--- src/rtl/mem_arb_pkg.sv ---
// Shared types and default sizing for the fetch/load-store memory arbiter.
package mem_arb_pkg;

  localparam int DEF_ADDR_W    = 5;
  localparam int DEF_DATA_W    = 32;
  localparam int DEF_DPRIO_MAX = 3;

  typedef enum logic [1:0] {
    RSEL_NONE,
    RSEL_I,
    RSEL_D
  } rsel_t;

endpackage

--- src/rtl/mem_arbiter_if.sv ---
// Bundle of the fetch port, load/store port and memory port of the arbiter.
interface mem_arbiter_if
  import mem_arb_pkg::*;
#(
  parameter int ADDR_W = DEF_ADDR_W,
  parameter int DATA_W = DEF_DATA_W
);

  logic                  i_req;
  logic [31:0]           i_addr;
  logic                  i_gnt;
  logic                  i_rvalid;
  logic [DATA_W-1:0]     i_rdata;

  logic                  d_req;
  logic [DATA_W/8-1:0]   d_we;
  logic [31:0]           d_addr;
  logic [DATA_W-1:0]     d_wdata;
  logic                  d_gnt;
  logic                  d_rvalid;
  logic [DATA_W-1:0]     d_rdata;

  logic                  mem_en;
  logic [DATA_W/8-1:0]   mem_we;
  logic [ADDR_W-1:0]     mem_addr;
  logic [DATA_W-1:0]     mem_wdata;
  logic [DATA_W-1:0]     mem_rdata;

  modport slave (
    input  i_req, i_addr, d_req, d_we, d_addr, d_wdata, mem_rdata,
    output i_gnt, i_rvalid, i_rdata, d_gnt, d_rvalid, d_rdata,
           mem_en, mem_we, mem_addr, mem_wdata
  );

  modport master (
    output i_req, i_addr, d_req, d_we, d_addr, d_wdata, mem_rdata,
    input  i_gnt, i_rvalid, i_rdata, d_gnt, d_rvalid, d_rdata,
           mem_en, mem_we, mem_addr, mem_wdata
  );

endinterface

--- src/rtl/mem_arbiter_starve_ctr.sv ---
// Counts consecutive data wins while fetch is waiting; at_max hands the next
// contested cycle to fetch.
module starve_ctr #(
  parameter int DPRIO_MAX = 3
) (
  input  logic clk,
  input  logic reset,
  input  logic i_wait,
  input  logic d_win,
  output logic at_max
);

  localparam int CW = $clog2(DPRIO_MAX + 1);

  logic [CW-1:0] cnt_q, cnt_d;

  always_comb begin
    cnt_d = cnt_q;
    if (!i_wait) begin
      cnt_d = '0;
    end else if (d_win) begin
      cnt_d = cnt_q + CW'(1);
    end
  end

  always_ff @(posedge clk) begin
    if (reset) begin
      cnt_q <= '0;
    end else begin
      cnt_q <= cnt_d;
    end
  end

  assign at_max = (cnt_q == CW'(DPRIO_MAX));

endmodule

--- src/rtl/mem_arbiter.sv ---
// Two-requester arbiter (fetch / load-store) in front of a 1-cycle-latency
// single-port word memory; load/store has priority, bounded by starve_ctr.
module mem_arbiter
  import mem_arb_pkg::*;
#(
  parameter int ADDR_W    = DEF_ADDR_W,
  parameter int DATA_W    = DEF_DATA_W,
  parameter int DPRIO_MAX = DEF_DPRIO_MAX
) (
  input logic          clk,
  input logic          reset,
  mem_arbiter_if.slave bus
);

  rsel_t             rsel_q, rsel_d;
  logic              at_max;
  logic              i_gnt, d_gnt, i_wait;
  logic              i_rv, d_rv;
  logic [ADDR_W-1:0] i_word, d_word;
  logic              unused_addr_bits;

  assign i_word = bus.i_addr[ADDR_W+1:2];
  assign d_word = bus.d_addr[ADDR_W+1:2];
  assign unused_addr_bits = ^{bus.i_addr[31:ADDR_W+2], bus.i_addr[1:0],
                              bus.d_addr[31:ADDR_W+2], bus.d_addr[1:0]};

  always_comb begin
    i_gnt = 1'b0;
    d_gnt = 1'b0;
    if (!reset) begin
      if (bus.i_req && bus.d_req) begin
        i_gnt = at_max;
        d_gnt = !at_max;
      end else begin
        i_gnt = bus.i_req;
        d_gnt = bus.d_req;
      end
    end
  end

  assign i_wait = bus.i_req && !i_gnt;

  starve_ctr #(.DPRIO_MAX(DPRIO_MAX)) u_starve (
    .clk    (clk),
    .reset  (reset),
    .i_wait (i_wait),
    .d_win  (d_gnt),
    .at_max (at_max)
  );

  always_comb begin
    bus.mem_en    = 1'b0;
    bus.mem_we    = '0;
    bus.mem_addr  = '0;
    bus.mem_wdata = '0;
    if (i_gnt) begin
      bus.mem_en   = 1'b1;
      bus.mem_addr = i_word;
    end else if (d_gnt) begin
      bus.mem_en    = 1'b1;
      bus.mem_we    = bus.d_we;
      bus.mem_addr  = d_word;
      bus.mem_wdata = bus.d_wdata;
    end
  end

  always_comb begin
    rsel_d = RSEL_NONE;
    if (i_gnt) begin
      rsel_d = RSEL_I;
    end else if (d_gnt && (bus.d_we == '0)) begin
      rsel_d = RSEL_D;
    end
  end

  always_ff @(posedge clk) begin
    if (reset) begin
      rsel_q <= RSEL_NONE;
    end else begin
      rsel_q <= rsel_d;
    end
  end

  // Gating with reset drops a response whose grant preceded the reset cycle.
  assign i_rv = !reset && (rsel_q == RSEL_I);
  assign d_rv = !reset && (rsel_q == RSEL_D);

  assign bus.i_gnt    = i_gnt;
  assign bus.d_gnt    = d_gnt;
  assign bus.i_rvalid = i_rv;
  assign bus.d_rvalid = d_rv;
  assign bus.i_rdata  = i_rv ? bus.mem_rdata : {DATA_W{1'b0}};
  assign bus.d_rdata  = d_rv ? bus.mem_rdata : {DATA_W{1'b0}};

endmodule

--- src/flat_wrapper.sv ---
// flat-port wrapper written by rule: the top's interface ports become plain ports
module mem_arbiter_flat import mem_arb_pkg::*;
#(
  parameter int ADDR_W    = DEF_ADDR_W,
  parameter int DATA_W    = DEF_DATA_W,
  parameter int DPRIO_MAX = DEF_DPRIO_MAX
)
  (clk, reset, bus_i_req, bus_i_addr, bus_d_req, bus_d_we, bus_d_addr, bus_d_wdata, bus_mem_rdata, bus_i_gnt, bus_i_rvalid, bus_i_rdata, bus_d_gnt, bus_d_rvalid, bus_d_rdata, bus_mem_en, bus_mem_we, bus_mem_addr, bus_mem_wdata);
  mem_arbiter_if #(.ADDR_W(ADDR_W), .DATA_W(DATA_W)) bus_i ();
  input logic clk;
  input logic reset;
  input wire logic [$bits(bus_i.i_req)-1:0] bus_i_req;
  input wire logic [$bits(bus_i.i_addr)-1:0] bus_i_addr;
  input wire logic [$bits(bus_i.d_req)-1:0] bus_d_req;
  input wire logic [$bits(bus_i.d_we)-1:0] bus_d_we;
  input wire logic [$bits(bus_i.d_addr)-1:0] bus_d_addr;
  input wire logic [$bits(bus_i.d_wdata)-1:0] bus_d_wdata;
  input wire logic [$bits(bus_i.mem_rdata)-1:0] bus_mem_rdata;
  output wire logic [$bits(bus_i.i_gnt)-1:0] bus_i_gnt;
  output wire logic [$bits(bus_i.i_rvalid)-1:0] bus_i_rvalid;
  output wire logic [$bits(bus_i.i_rdata)-1:0] bus_i_rdata;
  output wire logic [$bits(bus_i.d_gnt)-1:0] bus_d_gnt;
  output wire logic [$bits(bus_i.d_rvalid)-1:0] bus_d_rvalid;
  output wire logic [$bits(bus_i.d_rdata)-1:0] bus_d_rdata;
  output wire logic [$bits(bus_i.mem_en)-1:0] bus_mem_en;
  output wire logic [$bits(bus_i.mem_we)-1:0] bus_mem_we;
  output wire logic [$bits(bus_i.mem_addr)-1:0] bus_mem_addr;
  output wire logic [$bits(bus_i.mem_wdata)-1:0] bus_mem_wdata;
  assign bus_i.i_req = bus_i_req;
  assign bus_i.i_addr = bus_i_addr;
  assign bus_i.d_req = bus_d_req;
  assign bus_i.d_we = bus_d_we;
  assign bus_i.d_addr = bus_d_addr;
  assign bus_i.d_wdata = bus_d_wdata;
  assign bus_i.mem_rdata = bus_mem_rdata;
  assign bus_i_gnt = bus_i.i_gnt;
  assign bus_i_rvalid = bus_i.i_rvalid;
  assign bus_i_rdata = bus_i.i_rdata;
  assign bus_d_gnt = bus_i.d_gnt;
  assign bus_d_rvalid = bus_i.d_rvalid;
  assign bus_d_rdata = bus_i.d_rdata;
  assign bus_mem_en = bus_i.mem_en;
  assign bus_mem_we = bus_i.mem_we;
  assign bus_mem_addr = bus_i.mem_addr;
  assign bus_mem_wdata = bus_i.mem_wdata;
  mem_arbiter #(.ADDR_W(ADDR_W), .DATA_W(DATA_W), .DPRIO_MAX(DPRIO_MAX)) u_core (.clk(clk), .reset(reset), .bus(bus_i));
endmodule
--- config.mk ---
export PLATFORM = asap7
export DESIGN_NAME = mem_arbiter_flat
export DESIGN_NICKNAME = d
export VERILOG_FILES = /design/src/rtl/mem_arb_pkg.sv /design/src/rtl/mem_arbiter_if.sv /design/src/rtl/mem_arbiter_starve_ctr.sv /design/src/rtl/mem_arbiter.sv /design/src/flat_wrapper.sv
export SDC_FILE = /design/constraint.sdc
export NUM_CORES = 1
export LEC_CHECK = 0
export BUFFER_PORTS_ARGS = -buffer_cell BUFx2_ASAP7_75t_R
export CAP_MARGIN = 20
export CORE_MARGIN = 1
export CORE_UTILIZATION = 23
export CORNER = WC
export CTS_CLUSTER_DIAMETER = 15
export CTS_CLUSTER_SIZE = 16
export DETAILED_ROUTE_END_ITERATION = 7
export PLACE_DENSITY = 0.74
export SLEW_MARGIN = 20
export SYNTH_ARGS = -nofsm -noshare
export SYNTH_HDL_FRONTEND = slang
export SYNTH_SLANG_ARGS = --single-unit
--- constraint.sdc ---
# times in ps, capacitances in fF
create_clock -name clk -period 280 [get_ports clk]
set_input_delay 14 -clock clk [delete_from_list [all_inputs] [get_ports clk]]
set_output_delay 14 -clock clk [all_outputs]
set_load 1 [all_outputs]
### Word-level counts from Yosys, hierarchy flattened

Cells that the tools add are included.

* add/sub/neg operators: 1
* equality and inequality tests: 3
* muxes and demuxes: 16
* bitwise logic cells: 1
* reductions and logical operators: 11

Operators with widths (count)
* 32-bit 2-to-1 mux: 4
* 5-bit 2-to-1 mux: 2
* 4-bit 2-to-1 mux: 2
* 1-bit 2-to-1 mux: 7
* 1-bit logical AND: 5
* 2-bit == test (second input constant): 2
* 4-bit logical NOT: 1
* 2-bit OR reduction: 2
* 1-bit logical NOT: 3
* 2-bit by 1-bit adder with 2-bit output (second input constant): 1
* 2-bit by 1-bit == test with 1-bit output (second input constant): 1
* 2-bit 2-to-1 mux: 1
* 1-bit inverter: 1

* flip-flop bits (word level): 4
* input port bits: 136
* output and inout bits: 110

### Depth between registers and ports, before layout

Gate-level depths: netlist (run 1).

* depth after elaboration: 7
* gate-level depth with buffers: 5

### Hierarchy

A second synthesis (run 1) with hierarchy kept.

* cell total of the unflattened synthesis: 146
* area total of the unflattened synthesis: 13.836 um2

Modules (own cells, without submodules)
* mem_arbiter: times used 1, cells each 136, area each 12.480 um2
* starve_ctr: times used 1, cells each 10, area each 1.356 um2

### Worst setup path after synthesis (run 1)

Ideal clock, no wire load.

* path kind: register to output
* from: register u_core.u_starve.cnt_q[0]
* to: output bus_mem_addr[2]
* data arrival time: 269.5 ps
* setup slack: -3.5 ps
* cell stages (with the launch flop): 5
* cell sequence: DFFHQNx1 OR2x2 OA211x2 BUFx6f AO22x2

* longest elaborated chain between the ends: 6

Ends and longest elaborated chain
* start: declaration: RTL line mem_arbiter_starve_ctr.sv:15 `logic [CW-1:0] cnt_q, cnt_d;`
* start signal: assignment: RTL line mem_arbiter_starve_ctr.sv:30 `cnt_q <= cnt_d;`
* 2-bit == test (*): RTL line mem_arbiter_starve_ctr.sv:34 `assign at_max = (cnt_q == CW'(DPRIO_MAX));`
* 1-bit logical NOT: RTL line mem_arbiter.sv:33 `d_gnt = !at_max;`
* 1-bit 2-to-1 mux: RTL line mem_arbiter.sv:31 `if (bus.i_req && bus.d_req) begin`
* 1-bit 2-to-1 mux: RTL line mem_arbiter.sv:30 `if (!reset) begin`
* 5-bit 2-to-1 mux: RTL line mem_arbiter.sv:59 `end else if (d_gnt) begin`
* 5-bit 2-to-1 mux (*): RTL line mem_arbiter.sv:56 `if (i_gnt) begin`
* end: declaration: RTL line flat_wrapper.sv:27 `output wire logic [$bits(bus_i.mem_addr)-1:0] bus_mem_addr;`

Mark *: on every way between the ends. The rest lies on a longest branch, timed or not.

### Worst setup path in the final report (run 1)

* from: register u_core.u_starve.cnt_q[0]
* to: output bus_mem_addr[3]

Same word-level chain as after synthesis.

==> run summary, run 1 <==
The run finished, with violations left. The checks that failed: negative setup slack. The number of DRC markers after the initial detailed-route iteration came out at 5. After clock tree synthesis, the clock-pin slew on the worst setup and hold paths is 15 ps. The fraction of layout cells with a size suffix above 1 came out at 0.944.

The sequential fraction of the synthesis area is 0.0838. The total track usage is 0.0871. The vertical extent of the die is approximately 9.8 um.

The initial core utilization is 0.239. The dominant combinational cell family by area after synthesis is simple AND/OR/NAND/NOR gates. The worst clock skew came out at about 1.9 ps. The core area came out at about 60 um2. The share of the synthesized area in compound gates (AO/OA/AOI/OAI) is 0.0838.

The number of warnings reported in the yosys synthesis log came out at 1. The total power after layout came out at 0.0763 mW. The number of nets produced by synthesis came out at 280. The count of buffer and inverter cells on the critical path came out at 2. The largest individual stage delay along the critical path comes from the cell DFFHQNx1_ASAP7_75t_R.

The antenna diode count is 0. The number of cells on the worst reg-to-reg path is 4. The antenna violation net count after detailed routing is 0. The routed via count came out at 2126. The count of input and output buffers is 191. 246 I/O pins were placed.

The critical path goes through OR2x2 -> OA211x2 -> BUFx12f -> AO22x2 -> BUFx3. For this design the ratio of total power to cell area is 2260 nW/um2. The area growth from synthesis to layout is 143%. The worst setup path category is reg -> out. In this run the worst setup path begins at u_core.u_starve.cnt_q[0].

Before antenna repair, the detailed router went through 3 iterations. The die covers 95.6 um2. The peak clock frequency supported by timing is 2820 MHz. The top fanout value on the critical path came out at 29. The post-synthesis instance total came out at 144. The initialized floorplan defines 28 standard-cell rows. The width of the chip came out at 9.78 um.

In this run the critical register-to-register path is captured at u_core.rsel_q[1]. After detailed routing, the total wire length is 725 um. The worst-case clock buffer depth is 2.

The number of global-route vias before repair is 2138. The number of hold violations in the final report came out at 0. STA classifies the critical path startpoint as a register.

The TritonCTS clock tree is built. Leaving out fill and tap cells, the most frequent cells in the layout are BUFx2_ASAP7_75t_R, AND2x2_ASAP7_75t_R, BUFx6f_ASAP7_75t_R. The first global-routing pass estimated 1070 um of wire.

The library cell used most frequently in the layout, excluding fill and tap cells, is BUFx2_ASAP7_75t_R. The average wire length per cell after detail routing is 1.83 um. The min-delay analysis places its worst path in the category in -> reg. The cell leakage power is 755 nW.

The final worst slack is -74.4 ps. The cell family contributing the most delay on the critical path is compound AO/OA/AOI/OAI gates. The mean cell area of the mapped netlist is 0.0967 um2. Of the total synthesized cell area, the portion taken by AND, OR, NAND and NOR gates is 0.718.

For the pin with the worst max-slew slack, the measured transition is around 110 ps. The worst-case IR drop observed on VDD is 676 uV. The number of different library cells in the post-synthesis netlist came out at 19. The overall overflow remaining after global route is 0. The headroom to the max-slew limit came out at 0.644. The pin count of the biggest net entering global routing is 30. Across the run, the number of max-cap violations was 0. The DRC violations left is 0.

The utilization after layout is 0.578. The synthesized netlist occupies a cell area of approximately 14 um2. Setup violations remaining at the end of the flow were counted as 107. The xor/xnor cell area share of the yosys netlist is 0.0115.

The final weighted congestion of routability-driven global placement is 0.568. The number of buffers inserted during clock tree synthesis came out at 3. Of the total synthesized cell area, the portion taken by full adders, half adders and majority gates is 0.

Data arrives at the worst endpoint at 340 ps. The number of flip-flops and latches in the synthesized netlist is 4. The clock latency on the worst-skew pair came out at 50 ps.

After filler insertion, the fill cell instance count of the layout stands at 349. The final critical-path share of the clock period came out at 1.27. The placed wire-length estimate is 594 um. The startpoint identified for the worst register-to-register timing path is u_core.u_starve.cnt_q[0].

The stage delay of the slowest cell on the critical path came out at roughly 79 ps. The post-layout minimum cycle time came out at 354 ps. The final max-slew violation count is 0.

The number of nets in the layout came out at 479. The number of levels the H-tree was split into came out at 1. The ratio of routed vias to standard cells is between 5 and 6. In this run the number of cells on the critical path is 5. The worst path required time came out at between 200 and 300 ps. The final total negative setup slack came out at -4750 ps. Setup repair after global routing could not meet its margin everywhere.

The minimum setup slack among reg-to-reg paths came out at about 16 ps. The worst setup path is captured at an output pin. The clock drives 4 sinks.

The tree is rooted in a BUFx2_ASAP7_75t_R. The setup slack after placement came out at -22.5 ps. The timing endpoint of the critical path is bus_mem_addr[3].
[power breakdown]
group / internal, mW / total (mW) / switching, mW
combinational: 0.0296 / 0.0486 / 0.0182
clock: 0.00838 / 0.0137 / 0.00531
sequential: 0.0138 / 0.0140 / 0.000181
[layer usage]
layer  GRT usage  share of wire  wire length, um  vias to the layer above
M7             0              0                0                        -
M6             0              0                0                        0
M5        0.0546           0.11               83                        0
M4        0.0545           0.13               93                      114
M3         0.153           0.41              297                      208
M2         0.169           0.34              249                      960
M1             -              -                -                      844
[through the flow]
step | hold slack [ps] | instance area [um2] | instances
final | 7.69 | 33.8 | 397
after detailed placement | 61.5 | 29.1 | 387
after CTS | 7.44 | 31.5 | 396
after global routing | 8.03 | 33.8 | 397
after floorplan | 17.3 | 13.9 | 144
after global placement | 62.2 | 29.1 | 387
[cell type report]
type	instances	area (um2)	area share
timing repair buffer	202	16.9	0.500
multi-input combinational	125	13.5	0.401
tap	56	1.63	0.0484
sequential	4	1.17	0.0345
inverter	7	0.335	0.00993
clock buffer	3	0.219	0.00648
[cells in the mapped netlist, drive strengths merged]
cell | instances | area [um2]
AO21 | 2 | 0.175
AND4 | 4 | 0.408
AND3 | 2 | 0.408
OR2 | 1 | 0.0875
NAND3 | 1 | 0.160
OAI21 | 1 | 0.117
OA211 | 3 | 0.350
DFFHQN | 4 | 1.17
INV | 7 | 0.321
OA21 | 1 | 0.102
AO22 | 3 | 0.423
AND2 | 101 | 8.84
XOR2 | 1 | 0.160
OR4 | 1 | 0.102
BUF | 12 | 1.11
[timing repair]
item	in CTS	in global routing
endpoints found under the setup margin	109	109
resized for setup	35	51
hold endpoints to repair	0	0
setup buffers	2	1
pin swaps	9	17
hold buffers	0	0
cloned	4	0
[how the worst min path moves through the flow]
| stage | slack [ps] | to | start | depth (start not counted) |
|---|---|---|---|---|
| global placement | 62 | u_core.u_starve.cnt_q[1] | bus_d_req | 2 |
| global route | 8 | u_core.u_starve.cnt_q[0] | bus_d_req | 2 |
| floorplan | 17 | u_core.u_starve.cnt_q[1] | bus_d_req | 1 |
| finish | 8 | u_core.u_starve.cnt_q[1] | bus_d_req | 2 |
| detailed placement | 62 | u_core.u_starve.cnt_q[1] | bus_d_req | 2 |
| CTS | 7 | u_core.u_starve.cnt_q[1] | bus_d_req | 2 |
[worst reg2reg max path: cells and delay by family, from the launching register on]
family | cells | stage delay (ps)
flops | 1 | 79
buf+inv | 1 | 46
simple gates | 2 | 78
compound gates | 1 | 57
[sequential cells by signal, summed over array words and instances (netlist names)]
name and count:
u_core.rsel_q 2, u_core.u_starve.cnt_q 2
[cell families after synthesis]
| group | Yosys count |
|---|---|
| AO/OA/AOI/OAI | 10 |
| XOR/XNOR | 1 |
| AND/OR/NAND/NOR | 110 |
| flip-flops | 4 |
| buffers and inverters | 19 |
(Power assumes the default switching activity.)
==> inputs of run 2 (changes only) <==
- CORE_UTILIZATION: 23 -> 26
- PLACE_DENSITY: 0.74 -> 0.8
- clock period: 280 -> 390 ps (I/O delays scaled with it)
==> run summary, run 2 (synthesis results as in run 1) <==
The run finished with clean final reports. The count of cells resized by post-cts repair is 0. The top-level I/O count is 246. Clock latency on the worst-skew pair, taken at its later pin, is 49 ps. The startpoint identified for the worst hold timing path is bus_d_req. The worst register-to-register path has a depth of 3.

The wire length of the first global-routing pass is 978 um. The number of global-route vias before repair is 1976. The headroom to the max-slew limit came out at 0.673. The average wire length per cell after detail routing came out at 1.70 um.

Setup repair after global routing left no endpoint under its margin. The ratio of routed vias to standard cells is about 5.3. The post-layout minimum cycle time came out at between 300 and 400 ps.

The library cell used most frequently in the layout, excluding fill and tap cells, is BUFx2_ASAP7_75t_R. The largest vdd supply drop is 604 uV. Max-cap violations in this run came to 0. The initial core utilization is 0.272.

The worst path required time is roughly 370 ps. The amount of wire on M4 after detailed routing came out at about 120 um. The final critical-path share of the clock period is 0.923. The die covers 86.8 um2.

TritonCTS built the clock tree. The tree is rooted in a BUFx2_ASAP7_75t_R. The floorplan has 26 rows. The core area came out at 51.2 um2. The sequential share of power came out at 0.198. The number of hold-repair buffers added at the cts stage is 0.

For this run the aggregate overflow at the end of global routing stands at 0. Along the worst hold path, the cell count comes to 2. The arrival time reported for the critical path endpoint came out at about 340 ps.

Summed over all layers, the routed wires come to roughly 650 um. The critical path capture point type is an output pin. The number of buffers and inverters on the critical path is 1. The power density over the cells is 1770 nW/um2. The worst-case clock buffer depth is 2.

The antenna diode count came out at 0. The number of hold violations in the final report is 0. Measured along the y axis, the die boundary spans slightly above 9 um. The final weighted congestion of routability-driven global placement came out at 0.541. In this run the cell area measured after placement is 28.5 um2. STA classifies the critical path startpoint as a register. In this run the critical register-to-register path is launched from u_core.u_starve.cnt_q[1].

The internal power is 0.0352 mW. The pin count of the biggest net entering global routing is 34. The worst setup path is of the reg -> out kind.

The minimum setup slack among reg-to-reg paths came out at 128 ps. The cell leakage power is 552 nW. In the layout the commonest cells are BUFx2_ASAP7_75t_R, AND2x2_ASAP7_75t_R, INVx1_ASAP7_75t_R. The top fanout value on the critical path is 21. The slew at the pin closest to its max-slew limit is 105 ps. The design area came out at 28.8 um2. Across every metal layer, demand over resource in global routing totals 0.0882. The number of nets in the layout is roughly 470.

The total power after layout came out at 0.0509 mW. Setup violations remaining at the end of the flow were counted as 0. The width of the chip came out at between 9 and 10 um. The largest registers in the layout are u_core.rsel_q (2), u_core.u_starve.cnt_q (2). In this run the power spent charging and discharging nets is roughly 0.015 mW. Adding up every negative setup slack in the final design gives 0 ps. The share of total power dissipated in the clock network is 0.186. For this run, the slowest stage of the critical path takes 85 ps. The routed via count is between 2000 and 2500. The layout has 321 filler cells.

After clock tree synthesis, the setup repair step added 0 buffers. The path type of the worst min-delay path is in -> reg. The antenna violation net count after detailed routing came out at 0.

The fraction of layout cells with a size suffix above 1 is 0.939. The final max-slew violation count came out at 0. The share of total power dissipated in combinational logic is 0.616. Compared with the post-synthesis result, the final layout area differs by 107%. The clock-pin slew on the worst setup and hold paths is roughly 14 ps. The endpoint identified for the worst register-to-register timing path is u_core.rsel_q[1]. The worst hold path terminates at u_core.u_starve.cnt_q[1].

The placed wire-length estimate is 575 um. Between clock sinks in the finished design, the worst skew comes to between 1.5 and 2 ps. The detailed-routed wire length on M3 is 228 um. The peak clock frequency supported by timing came out at 2780 MHz.

The number of levels the H-tree was split into is 1. Walking the worst path, the cells encountered are OR2x2 -> OA211x2 -> AO22x1 -> BUFx2. The switching share of power came out at 0.298. After detailed routing, the number of remaining DRC violations is 0. The post-route M2 wirelength came out at 228 um. The clock sink count came out at 4.

Among all stages on the critical path, the largest delay is contributed by OA211x2_ASAP7_75t_R. Among cell families on the critical path, the largest total delay comes from compound AO/OA/AOI/OAI gates. The number of clock buffers added by TritonCTS is 3. The number of DRC markers after the initial detailed-route iteration came out at 29. The number of detailed-route iterations in the first pass is 3.

Port buffering added 191 buffers.
run 2: cell types whose count changed in the layout (fill, tap and decap cells not counted), sizes merged:
cell   previous run  this run
AND3              6         2
BUF             205       197
OA211             3         4
run 2: per-stage QoR:
step                      hold WS, ps   util  std cells  setup WS, ps
after floorplan                  22.8      -        144           101
after global placement           66.0  0.556        378          51.3
after detailed placement         65.7  0.556        378          48.8
after CTS                        14.1  0.563        382          27.9
after global routing             14.2  0.563        382          14.6
final                            15.7  0.563        382          30.0
run 2: final cells by class:
type | count | area, um2 | share of cell area
repair buffers | 194 | 14.1 | 0.491
inverters | 7 | 0.321 | 0.0111
flip-flops and latches | 4 | 1.17 | 0.0405
clock buffers | 3 | 0.219 | 0.00759
multi-input cells | 122 | 11.4 | 0.397
well taps | 52 | 1.52 | 0.0526
run 2: metal layers:
layer	GRT usage	share of wire	vias to the layer above
M7	0	0	-
M6	0	0	0
M5	0.0543	0.12	0
M4	0.0614	0.18	91
M3	0.140	0.35	222
M2	0.185	0.35	891
M1	-	-	817
run 2: power groups by stage:
stage / clock network (mW) / logic, mW / registers [mW]
after floorplan: 0 / 0.0128 / 0.0104
after global placement: 0 / 0.0310 / 0.0103
after detailed placement: 0 / 0.0314 / 0.0103
after CTS: 0.00960 / 0.0316 / 0.0101
after global routing: 0.0102 / 0.0331 / 0.0101
final: 0.00944 / 0.0314 / 0.0101
run 2: how the worst max path moves through the flow:
stage | from | endpoint | slack, ps | cells after the start
after global placement | u_core.u_starve.cnt_q[1] | bus_mem_addr[3] | 51 | 4
after detailed placement | u_core.u_starve.cnt_q[0] | bus_mem_addr[4] | 49 | 4
after floorplan | u_core.u_starve.cnt_q[0] | bus_mem_addr[2] | 101 | 4
after CTS | u_core.u_starve.cnt_q[1] | bus_mem_addr[4] | 28 | 4
final | u_core.u_starve.cnt_q[1] | bus_mem_addr[4] | 30 | 4
after global routing | u_core.u_starve.cnt_q[1] | bus_mem_addr[4] | 15 | 4
run 2: worst register-to-register path, delay by kind of cell (launching register included):
kind | cells | stage delay (ps)
flip-flops | 1 | 76
AO/OA/AOI/OAI | 1 | 85
AND/OR/NAND/NOR | 2 | 95
==> inputs of run 3 (changes only) <==
- CTS_BUF_LIST: unset -> BUFx16f_ASAP7_75t_R
- PLACE_DENSITY: 0.8 -> 0.86
- REMOVE_ABC_BUFFERS: unset -> 1
==> run summary, run 3 (synthesis results as in run 1) <==
The antenna diode count came out at 0. The count of input and output buffers came out at 191. The initial core utilization came out at 0.272. The number of global-route vias before repair is between 2000 and 2500. The total cell area at the placement stage came out at between 20 and 30 um2.

In this run the critical register-to-register path is captured at u_core.rsel_q[1]. The slew at the pin closest to its max-slew limit is roughly 120 ps. The sum of routed wire length over all layers came out at 638 um.

In this run the most critical hold path is launched from bus_d_req. The number of hold violations in the final report was 0. The core area came out at approximately 51 um2. For this design the ratio of total power to cell area is 3050 nW/um2. The clock drives 4 sinks. The largest registers in the layout are u_core.rsel_q (2), u_core.u_starve.cnt_q (2). The minimum setup slack among reg-to-reg paths is 113 ps. The part of the power in the clock network is 0.538. The number of clock buffers added by TritonCTS is 3. The vertical extent of the die is 9.32 um. The die footprint is 86.8 um2. For hold timing, the worst endpoint is u_core.u_starve.cnt_q[1]. The congestion estimate from routability-driven global placement came to 0.600. The detailed-routed wire length on M3 came out at about 220 um.

The cell leakage power is 574 nW. The min-delay analysis places its worst path in the category in -> reg. Entering global routing, the biggest net connects 42 pins. Along the worst hold path, the cell count comes to 2. TritonCTS built the clock tree. The share of total power dissipated in sequential elements is 0.113. The fraction of layout cells with a size suffix above 1 is 0.939. The site row count is 26. For the worst setup path, the data required time is 371 ps. The clock reaches the later pin of the worst-skew pair after approximately 47 ps.

In the final timing run, aggregate negative setup slack is 0 ps. The library cell used most frequently in the layout, excluding fill and tap cells, is BUFx2_ASAP7_75t_R. The average wire length per cell after detail routing came out at ~1.7 um. The final count of negative-setup-slack endpoints came out at 0. The hold slack is 16.5 ps. The count of cells resized by post-cts repair is 0. The largest vdd supply drop is 2310 uV. The internal power came out at 0.0706 mW. The library cells used most frequently in the layout, excluding fill and tap cells, are BUFx2_ASAP7_75t_R, AND2x2_ASAP7_75t_R, INVx1_ASAP7_75t_R.

Relative to the synthesized area, the layout overhead comes to 112%. The number of DRC markers after the initial detailed-route iteration is 27. The switching share of power is 0.210.

Counting the fill cells in the layout gives 268. The top fanout value on the critical path came out at 41. In the global route stage, overall resource usage came out at 0.0846. The cell chosen for the clock root is BUFx16f_ASAP7_75t_R.

The antenna violation net count after detailed routing came out at 0. The top-level I/O count came out at 246. The wire length of the first global-routing pass is 943 um. The number of detailed-route iterations in the first pass is 3.

The area taken by flip-flops and latches is 1.17 um2. The final max-slew violation count came to 0. Of the total power, combinational logic draws 0.349. The worst-case clock buffer depth came out at 2.

The utilization after layout is 0.578. The width of the chip came out at 9.32 um. For this run, design rule violations remaining after detail routing come to 0. The worst setup path category is reg -> out. On the final layout, the worst clock skew is around 0.91 ps.

The count of maximum capacitance violations came out at 0. The worst path needs 377 ps of the cycle, external delays included. The critical path capture point type is an output pin. The flow ran to the end, and the final reports show no timing, DRC or antenna violations.

The total power after layout came out at 0.0902 mW. The number of cells on the worst reg-to-reg path is 4. The worst setup path is launched from a register. In the routed layout, each cell is associated on average with a via count of 5.19. The switching power total came out at 0.0190 mW. The peak clock frequency supported by timing is 2650 MHz. The placed wire-length estimate came out at 571 um. The overall overflow remaining after global route came out at 0. The headroom to the max-slew limit is 0.617. The routed via count came out at just under 2000. The startpoint of the worst-slack reg-to-reg timing path is u_core.u_starve.cnt_q[0]. The design area is 29.6 um2. The number of nets in the layout is between 400 and 500. The arrival time reported for the critical path endpoint came out at approximately 360 ps. Setup repair after global routing left no endpoint under its margin.

The area taken by multi-input logic gates is 11.3 um2. The post-route M2 wirelength is 213 um. The final critical-path share of the clock period came out at 0.967. The amount of wire on M4 after detailed routing came out at 156 um. After clock tree synthesis, the clock-pin slew on the worst setup and hold paths is ~9.4 ps.

The number of levels the H-tree was split into is 1.
[run 3: changes by cell type in the layout (fill, tap and decap cells not counted), sizes merged]
cell   previous run  this run
BUF             197       198
OA211             4         3
[run 3: worst max-delay path by stage]
stage,start,endpoint,slack (ps),depth (start not counted)
final,u_core.u_starve.cnt_q[0],bus_mem_addr[4],13,5
after global routing,u_core.u_starve.cnt_q[0],bus_mem_addr[3],3,5
after CTS,u_core.u_starve.cnt_q[0],bus_mem_addr[3],4,5
after detailed placement,u_core.u_starve.cnt_q[0],bus_mem_addr[4],55,5
after global placement,u_core.u_starve.cnt_q[0],bus_mem_addr[4],58,5
after floorplan,u_core.u_starve.cnt_q[0],bus_mem_addr[4],69,3
[run 3: layout make-up]
cell class              count  area share
repair buffers            195       0.483
multi-input cells         121       0.383
inverters                   7      0.0108
clock buffers               3      0.0325
flip-flops and latches      4      0.0394
well taps                  52      0.0513
[run 3: stage by stage]
| step | setup slack (ps) | cells |
|---|---|---|
| global placement | 58.4 | 376 |
| global route | 2.78 | 382 |
| finish | 12.8 | 382 |
| CTS | 3.83 | 379 |
| floorplan | 69.3 | 132 |
| detailed placement | 54.9 | 376 |
[run 3: worst max-delay path, cell delays in order, from the launching register on]
cell	delay [ps]
DFFHQNx1_ASAP7_75t_R	87
OR2x2_ASAP7_75t_R	43
OA211x2_ASAP7_75t_R	50
BUFx6f_ASAP7_75t_R	46
AO22x1_ASAP7_75t_R	48
BUFx2_ASAP7_75t_R	31
[run 3: repair_timing]
| item | 4_1_cts | 5_1_grt |
|---|---|---|
| endpoints found under the setup margin | 0 | 21 |
| setup buffers | 0 | 3 |
| hold buffers | 0 | 0 |
[run 3: power by group through the flow]
stage / Combinational [mW] / Clock [mW] / Sequential [mW]
CTS: 0.0313 / 0.0489 / 0.0102
floorplan: 0.0110 / 0 / 0.0104
global placement: 0.0308 / 0 / 0.0104
global route: 0.0328 / 0.0499 / 0.0102
detailed placement: 0.0312 / 0 / 0.0104
finish: 0.0314 / 0.0485 / 0.0102
[run 3: routing by layer]
layer | part of all wire | GRT usage | up-vias
M7 | 0 | 0 | -
M6 | 0 | 0 | 0
M5 | 0.069 | 0.0352 | 0
M4 | 0.24 | 0.0900 | 48
M3 | 0.35 | 0.138 | 228
M2 | 0.33 | 0.160 | 894
M1 | - | - | 814
